**src/rtl/core_pipe_scoreboard.sv**
```systemverilog
// -----------------------------------------------------------------------------
// core_pipe_scoreboard
//
// Hazard/forwarding scoreboard that sits beside the ID stage of the in-order
// core. It tracks the destination writes of the instructions in the DEPTH
// slots after decode. Slot 0 is EX, and slot DEPTH-1 is the last slot before
// the regfile write. For each source operand it picks a forwarding source. It
// also raises a load-use stall when load data is not yet available.
//
// Parameters
//   AW        register address width (register 0 is hardwired zero)
//   NSRC      source operands checked per issued instruction
//   DEPTH     tracked slots after ID (2..8)
//   LOAD_LAT  first slot index whose load data can be forwarded (0..DEPTH-1)
//   CW        stall performance counter width
//
// Ports
//   clk            clock, rising edge
//   rst_n          asynchronous active-low reset
//   i_issue_valid  ID holds a valid instruction requesting issue
//   i_issue_wen    issued instruction writes a register
//   i_issue_load   issued instruction is a load
//   i_issue_dst    issued destination register
//   i_src_en       per-operand read enable
//   i_src_addr     per-operand address, operand n at [n*AW +: AW]
//   i_freeze       all slots hold, nothing issues
//   i_flush        ID instruction is killed (taken branch in EX)
//   o_stall        load-use stall: hold ID, bubble into slot 0
//   o_issue        instruction enters slot 0 at this edge
//   o_fwd_sel      per operand: 0 = regfile, k+1 = forward from slot k
//   o_retire_wen   slot DEPTH-1 writes the regfile this cycle
//   o_retire_dst   slot DEPTH-1 destination
//   o_stall_cnt    saturating count of stalled (unfrozen) cycles
// -----------------------------------------------------------------------------
module core_pipe_scoreboard #(
    parameter int AW       = 5,
    parameter int NSRC     = 2,
    parameter int DEPTH    = 3,
    parameter int LOAD_LAT = 2,
    parameter int CW       = 32,
    localparam int FW      = $clog2(DEPTH + 1)
) (
    input  logic                 clk,
    input  logic                 rst_n,
    input  logic                 i_issue_valid,
    input  logic                 i_issue_wen,
    input  logic                 i_issue_load,
    input  logic [AW-1:0]        i_issue_dst,
    input  logic [NSRC-1:0]      i_src_en,
    input  logic [NSRC*AW-1:0]   i_src_addr,
    input  logic                 i_freeze,
    input  logic                 i_flush,
    output logic                 o_stall,
    output logic                 o_issue,
    output logic [NSRC*FW-1:0]   o_fwd_sel,
    output logic                 o_retire_wen,
    output logic [AW-1:0]        o_retire_dst,
    output logic [CW-1:0]        o_stall_cnt
);

    logic [DEPTH-1:0] valid_q, valid_d;
    logic [DEPTH-1:0] wen_q,   wen_d;
    logic [DEPTH-1:0] load_q,  load_d;
    logic [AW-1:0]    dst_q [DEPTH];
    logic [AW-1:0]    dst_d [DEPTH];
    logic [CW-1:0]    stall_cnt_q, stall_cnt_d;

    logic [NSRC-1:0]    hazard;
    logic [NSRC*FW-1:0] fwd_sel;
    logic               found;
    logic [AW-1:0]      src;

    // The scan runs from the youngest slot (0) to the oldest. The first match
    // decides the result. Older writes to the same register are stale.
    always_comb begin
        hazard  = '0;
        fwd_sel = '0;
        found   = 1'b0;
        src     = '0;
        for (int n = 0; n < NSRC; n++) begin
            found = 1'b0;
            src   = i_src_addr[n*AW +: AW];
            for (int k = 0; k < DEPTH; k++) begin
                if (!found && i_src_en[n] && valid_q[k] && wen_q[k] &&
                    (dst_q[k] == src) && (src != '0)) begin
                    found = 1'b1;
                    if (load_q[k] && (k < LOAD_LAT)) begin
                        hazard[n] = 1'b1;
                    end else begin
                        fwd_sel[n*FW +: FW] = FW'(k + 1);
                    end
                end
            end
        end
    end

    assign o_fwd_sel = fwd_sel;
    assign o_stall   = i_issue_valid & (|hazard) & ~i_flush;
    // o_issue depends only on inputs and o_stall. Gating it with rst_n keeps
    // it low while reset is held, even when the inputs are active.
    assign o_issue   = rst_n & i_issue_valid & ~o_stall & ~i_flush & ~i_freeze;

    assign o_retire_wen = valid_q[DEPTH-1] & wen_q[DEPTH-1];
    assign o_retire_dst = dst_q[DEPTH-1];
    assign o_stall_cnt  = stall_cnt_q;

    always_comb begin
        valid_d = valid_q;
        wen_d   = wen_q;
        load_d  = load_q;
        for (int k = 0; k < DEPTH; k++) begin
            dst_d[k] = dst_q[k];
        end
        if (!i_freeze) begin
            for (int k = 1; k < DEPTH; k++) begin
                valid_d[k] = valid_q[k-1];
                wen_d[k]   = wen_q[k-1];
                load_d[k]  = load_q[k-1];
                dst_d[k]   = dst_q[k-1];
            end
            if (o_issue) begin
                valid_d[0] = 1'b1;
                // A write to x0 is never visible, so it is stored as a non-write.
                wen_d[0]   = i_issue_wen & (i_issue_dst != '0);
                load_d[0]  = i_issue_load;
                dst_d[0]   = i_issue_dst;
            end else begin
                valid_d[0] = 1'b0;
                wen_d[0]   = 1'b0;
                load_d[0]  = 1'b0;
                dst_d[0]   = '0;
            end
        end
    end

    always_comb begin
        stall_cnt_d = stall_cnt_q;
        if (o_stall && !i_freeze && (stall_cnt_q != {CW{1'b1}})) begin
            stall_cnt_d = stall_cnt_q + CW'(1);
        end
    end

    always_ff @(posedge clk or negedge rst_n) begin
        if (!rst_n) begin
            valid_q     <= '0;
            wen_q       <= '0;
            load_q      <= '0;
            stall_cnt_q <= '0;
            for (int k = 0; k < DEPTH; k++) begin
                dst_q[k] <= '0;
            end
        end else begin
            valid_q     <= valid_d;
            wen_q       <= wen_d;
            load_q      <= load_d;
            stall_cnt_q <= stall_cnt_d;
            for (int k = 0; k < DEPTH; k++) begin
                dst_q[k] <= dst_d[k];
            end
        end
    end

endmodule

```
**config.mk**
```make
export PLATFORM = asap7
export DESIGN_NAME = core_pipe_scoreboard
export DESIGN_NICKNAME = d
export VERILOG_FILES = /design/src/rtl/core_pipe_scoreboard.sv
export SDC_FILE = /design/constraint.sdc
export NUM_CORES = 1
export LEC_CHECK = 0
export ABC_AREA = 1
export BUFFER_PORTS_ARGS = -buffer_cell BUFx2_ASAP7_75t_R
export CORE_MARGIN = 0.75
export CORE_UTILIZATION = 59
export CORNER = BC
export DETAILED_ROUTE_END_ITERATION = 8
export PLACE_DENSITY = 0.82
export SETUP_SLACK_MARGIN = 10.0
export SLEW_MARGIN = 10
export SYNTH_ARGS = -nofsm -noshare
export SYNTH_HDL_FRONTEND = slang
export SYNTH_SLANG_ARGS = --single-unit
```
**constraint.sdc**
```tcl
# times in ps, capacitances in fF
create_clock -name clk -period 274 [get_ports clk]
set_input_delay 27.4 -clock clk [delete_from_list [all_inputs] [get_ports clk]]
set_output_delay 27.4 -clock clk [all_outputs]
set_load 5 [all_outputs]
```
==> impl_metrics.ini, run 1 <==
[routing]
postRouteAntennaNets = 0
dr_wl_m3_um = 677
m2Wirelength_um = 488
routedWlPerCell_um = 1.784
dr.first_iter.drc_count = 83
avgViaCountPerCell = 6.513
wl_mm = 1.356
drc = 0
via_count = 4950
firstDrtPassIters = 4
route.m4.wl_um = 151

[timing]
maxSlewHeadroom_pct = 55.74
setup_violations = 0
worstMarginPinSlew_ps = 141.6
setup_slack_ps = 3.320
final_max_slew_viol_count = 0
hold_violations = 0
setup_tns_ps = 0
fin_crit_ps = 270.7
rsz0062_at_grt = true
clock.fmax_mhz = 3694
hold_ws_ps = 3.895
period_share_pct = 98.79
fin_skew_ps = 3.729

[worst_setup_path]
critPathMaxFanout = 3
critPathKind = register to output port
path_buf_inv = 2
cp.arrival_ps = 243
slowest_stage = DFFASRHQNx1
worstPathCellList = BUFx3, XOR2x2, NAND2x1, NOR2x1, NAND2x1, AO21x2, NAND2x1, NOR2x1, BUFx3
start_kind = register
worstPathRequired_ps = 247
slowest_delay_ps = 53
end_kind = output port
cpMostUsedCell = NAND2x1
path_delay_family = simple AND/OR/NAND/NOR gates

[finish]
insertedDiodeCount = 0
layout_commonest_cell = NOR2x1
layout.nets = 705
area_delta_synth_final_pct = 19.59
drive_above_1_share_pct = 31.96
mostFrequentLayoutCells = NOR2x1 (76), NAND2x1 (71), BUFx2 (67)
instances_no_fill = 760

[clocking]
clk_latency_ps = 46
clkTransAtPathRegs_ps = 23
root_buffer = BUFx4
cts_tree = built
h-tree-depth = 2
cts_sinks = 55
cts_buffer_depth = 2
numCtsBuffers = 5

[floorplanning]
start_util_pct = 60.54
fp.dieH_um = 12.25
core_um2 = 112.6
rows = 39
dieArea_um2 = 150.0
die_w_um = 12.25
pin_count = 68

[synthesis]
synthArstFlopShare_pct = 100.0
yosys_register_bits = 55
ys_seq_area_share_pct = 30.59
synth_flop_cell = DFFASRHQNx1
synth_area_um2 = 68.16
avgSynthCellArea_um2 = 0.1284
netlist_instances = 531
yosysUniqueCellTypes = 28
synth_warnings = 1

[grt]
use_m4_pct = 2.140
grt_pass1_wl_mm = 2.224
top_usage_layer = M2
grt_util_m3_pct = 23.21
grt_pass1_vias = 4735
grt_usage_pct = 11.48
grt_overflow = 0
m2_usage_pct = 27.88
grt_max_degree = 56

[placed_design]
numPortBuffers = 67
dp_slack_ps = 21.52
place_congestion = 0.6063
dp_hpwl_um = 982.4
dp.cells = 708

[flow_run]
maxCapViolations = 0

[power_and_ir_drop]
ir_drop_v = 0.004099
powerDensity_mw_per_mm2 = 6333
cellLeakagePower_uw = 0.04778
p_total_uw = 516.3

[status]
status = complete, no violations

[worst_hold_path]
hold_class = input port to register
power breakdown:
part / internal [uW] / total (uW) / switching, uW
Clock: 74.1 / 178 / 104
Combinational: 66.2 / 146 / 80.0
Sequential: 182 / 192 / 9.53
final cells by class:
| class | instances | area, um2 |
|---|---|---|
| inverters | 69 | 3.091 |
| clock buffers | 6 | 0.7436 |
| fillers | 564 | 31.07 |
| repair buffers | 129 | 10.75 |
| well taps | 78 | 2.274 |
| clock inverters | 2 | 0.1750 |
| tie cells | 55 | 2.406 |
| multi-input cells | 366 | 41.23 |
| flip-flops and latches | 55 | 20.85 |
registers in the layout, summed over array words and instances, names as in the netlist:
register and flops:
dst_q 10, load_q 2, o_retire_dst 5, o_stall_cnt 32, valid_q 3, wen_q 3
layer usage:
| metal | share of wire (%) | up-vias |
|---|---|---|
| M6 | 0 | 0 |
| M2 | 36 | 2672 |
| M7 | 0 | - |
| M3 | 50 | 331 |
| M4 | 11 | 50 |
| M1 | - | 1897 |
| M5 | 2.8 | 0 |
logic make-up after synthesis:
kind of cell	count (synthesis)	share of synthesized area [%]
and+or+nand+nor	227	34.31
buffers and inverters	109	8.963
AOI/OAI and AO/OA	88	14.07
DFF	55	30.59
xor gates and xnor gates	51	12.00
other	1	0.06417
cell usage after synthesis (all sizes together), types with 3 or more instances:
cell type | number | share of area, %
NOR2 | 78 | 10
NAND2 | 74 | 9.7
INV | 69 | 4.5
DFFASRHQN | 55 | 31
OAI21 | 41 | 7.0
BUF | 40 | 4.4
NAND3 | 39 | 9.2
XOR2 | 38 | 8.9
AO21 | 26 | 3.3
AND2 | 13 | 1.7
XNOR2 | 13 | 3.1
AOI21 | 12 | 2.1
AND3 | 10 | 1.3
NOR3 | 4 | 0.94
OR5 | 4 | 0.68
AO221 | 3 | 0.64
OA211 | 3 | 0.51
worst paths after layout:
path	from	to	slack, ps	cells past startpoint
setup / recovery	dst_q[10]	o_issue	3	9
hold / removal	i_issue_wen	wen_q[0]	4	3
setup reg to reg	o_stall_cnt[3]	o_stall_cnt[20]	20	11
hold reg to reg	o_stall_cnt[8]	o_stall_cnt[8]	50	3
max in group asynchronous	rst_n	o_stall_cnt[9]	230	2
min in group asynchronous	rst_n	wen_q[0]	6	2
metrics by stage:
stage | cell area (um2) | utilization, %
after global routing | 81.52 | 72.40
after global placement | 76.47 | 67.92
final | 81.52 | 72.40
after CTS | 80.63 | 71.61
after floorplan | 70.52 | -
after detailed placement | 76.47 | 67.92
worst register-to-register path, stage delays in order, from the launching register on:
cell and delay (ps):
DFFASRHQNx1 54, NOR2x1 21, NAND2x1 19, NOR2x2 13, NAND2x2 20, NOR3x1 19, AND2x2 19, AOI21x1 20
INVx2 13, BUFx6f 24, OAI21x1 21, NAND2x1 8
timing repair:
item                                   in CTS  in global routing
setup endpoints to repair                   6                 37
gates resized for setup                     6                  9
pin swaps                                  19                  7
hold buffers                                6                  0
setup buffers                              31                  5
gates cloned                                0                  2
endpoints found under the hold margin       6                  0
(Power assumes the default switching activity.)
==> run 2: changes to the inputs <==
Settings changed: CORE_UTILIZATION 59 to 25, PLACE_DENSITY 0.82 to not set.
==> impl_metrics.ini, run 2 (same netlist as run 1, synthesis figures left out) <==
[finish]
layout_commonest_cell = NOR2x1
area_delta_synth_final_pct = 20.08
layout.nets = 692
insertedDiodeCount = 0
mostFrequentLayoutCells = NOR2x1 (76), NAND2x1 (72), BUFx2 (68)
drive_above_1_share_pct = 30.49
largest_register_ffs = 32
instances_no_fill = 789

[grt]
grt_max_degree = 56
grt_overflow = 0
grt_pass1_wl_mm = 2.314
grt_usage_pct = 5.620
grt_pass1_vias = 4460

[floorplanning]
pin_count = 68
die_w_um = 18.01
fp.dieH_um = 18.01
dieArea_um2 = 324.4
start_util_pct = 25.55
rows = 60
core_um2 = 266.8

[clocking]
h-tree-depth = 2
cts_buffer_depth = 2
cts_tree = built
numCtsBuffers = 5
clkTransAtPathRegs_ps = 22
clk_latency_ps = 45
cts_sinks = 55
root_buffer = BUFx4

[worst_setup_path]
worstPathCellList = BUFx3, NAND2x1, NAND2x1, NOR2x1, NAND2x1, INVx1, OR5x1, OAI21x1, BUFx3
cp.arrival_ps = 238
critPathMaxFanout = 5
critPathKind = register to output port
cpMostUsedCell = NAND2x1
r2r_cells = 10
slowest_delay_ps = 59
slowest_stage = DFFASRHQNx1
worstReg2RegStart = o_stall_cnt[14]
reg2reg_to = o_stall_cnt[24]
start_kind = register
r2r_slack_ps = 20
end_kind = output port
worstPathRequired_ps = 247

[timing]
fin_crit_ps = 265.3
hold_violations = 0
period_share_pct = 96.82
worstMarginPinSlew_ps = 134.5
fin_skew_ps = 2.804
setup_violations = 0
setup_tns_ps = 0
clock.fmax_mhz = 3769
final_max_slew_viol_count = 0
maxSlewHeadroom_pct = 57.97
rsz0062_at_grt = true

[placed_design]
place_congestion = 0.5131
dp_hpwl_mm = 1.101
numPortBuffers = 67
dp.cells = 750

[routing]
firstDrtPassIters = 4
postRouteAntennaNets = 0
drc = 0
via_count = 4729
dr.first_iter.drc_count = 74
wl_mm = 1.455
routedWlPerCell_um = 1.844
avgViaCountPerCell = 5.994

[worst_hold_path]
hold_class = input port to register
hold_depth = 3
min_from = i_issue_dst[2]
holdPathEnd = dst_q[12]

[status]
status = complete, no violations

[flow_run]
maxCapViolations = 0

[power_and_ir_drop]
ir_drop_v = 0.002557
cellLeakagePower_uw = 0.04649
powerDensity_mw_per_mm2 = 6283
==> run 2: cell count changes in the layout (fill, tap and decap cells not counted), sizes merged <==
cell,previous run,this run
INV,71,69
BUF,135,124
==> run 2: how the worst max path moves through the flow <==
stage	start	end	slack [ps]	depth (start not counted)
final	dst_q[9]	o_fwd_sel[0]	9	9
after global routing	dst_q[9]	o_fwd_sel[0]	0.4	9
after CTS	dst_q[9]	o_issue	7	10
after detailed placement	dst_q[10]	o_stall_cnt[3]	17	9
after global placement	dst_q[10]	o_stall_cnt[18]	17	9
after floorplan	o_stall_cnt[14]	o_stall_cnt[29]	16	10
==> run 2: power by group <==
| part | switching [uW] | internal [uW] |
|---|---|---|
| Sequential | 9.13 | 182 |
| Combinational | 79.4 | 64.5 |
| Clock | 97.2 | 81.6 |
| Total | 186 | 328 |
==> run 2: critical path: cells and delay by family, from the launching register on <==
| kind | cells | cell delay (ps) |
|---|---|---|
| and+or+nand+nor | 5 | 76 |
| AOI/OAI and AO/OA | 1 | 8 |
| buffers and inverters | 3 | 47 |
| DFF | 1 | 59 |
==> run 2: per-stage QoR <==
step                      cell area [um2]  util, %  hold WS, ps  power (uW)  setup slack (ps)
final                               81.85    30.68        5.409       514.2             8.710
after global routing                81.85    30.68        2.888       536.4            0.4128
after CTS                           81.49    30.54        3.598       521.4             7.069
after detailed placement            77.87    29.19        43.18       330.6             16.57
after global placement              77.87    29.19        43.44       330.4             16.81
after floorplan                     70.52        -        10.50       306.9             16.17
==> run 2: layout make-up <==
type | count | area (um2)
clock buffer | 8 | 0.9331
fill | 1280 | 185.0
inverter | 69 | 3.091
multi-input combinational | 366 | 41.17
sequential | 55 | 20.85
tap | 120 | 3.499
tie | 55 | 2.406
timing repair buffer | 116 | 9.900
==> run 2: timing repair <==
item	in CTS	in global routing
hold endpoints to repair	6	0
endpoints found under the setup margin	6	21
hold buffers	6	0
setup buffers	22	3
pin swaps	22	9
gates resized for setup	6	4
==> run 2: metal layers <==
| layer | vias to the layer above | track usage (%) | wire, um |
|---|---|---|---|
| M4 | 32 | 1.588 | 116 |
| M7 | - | 0 | 0 |
| M1 | 1871 | - | - |
| M3 | 202 | 11.31 | 711 |
| M6 | 0 | 0 | 0 |
| M2 | 2624 | 13.38 | 606 |
| M5 | 0 | 1.080 | 21 |
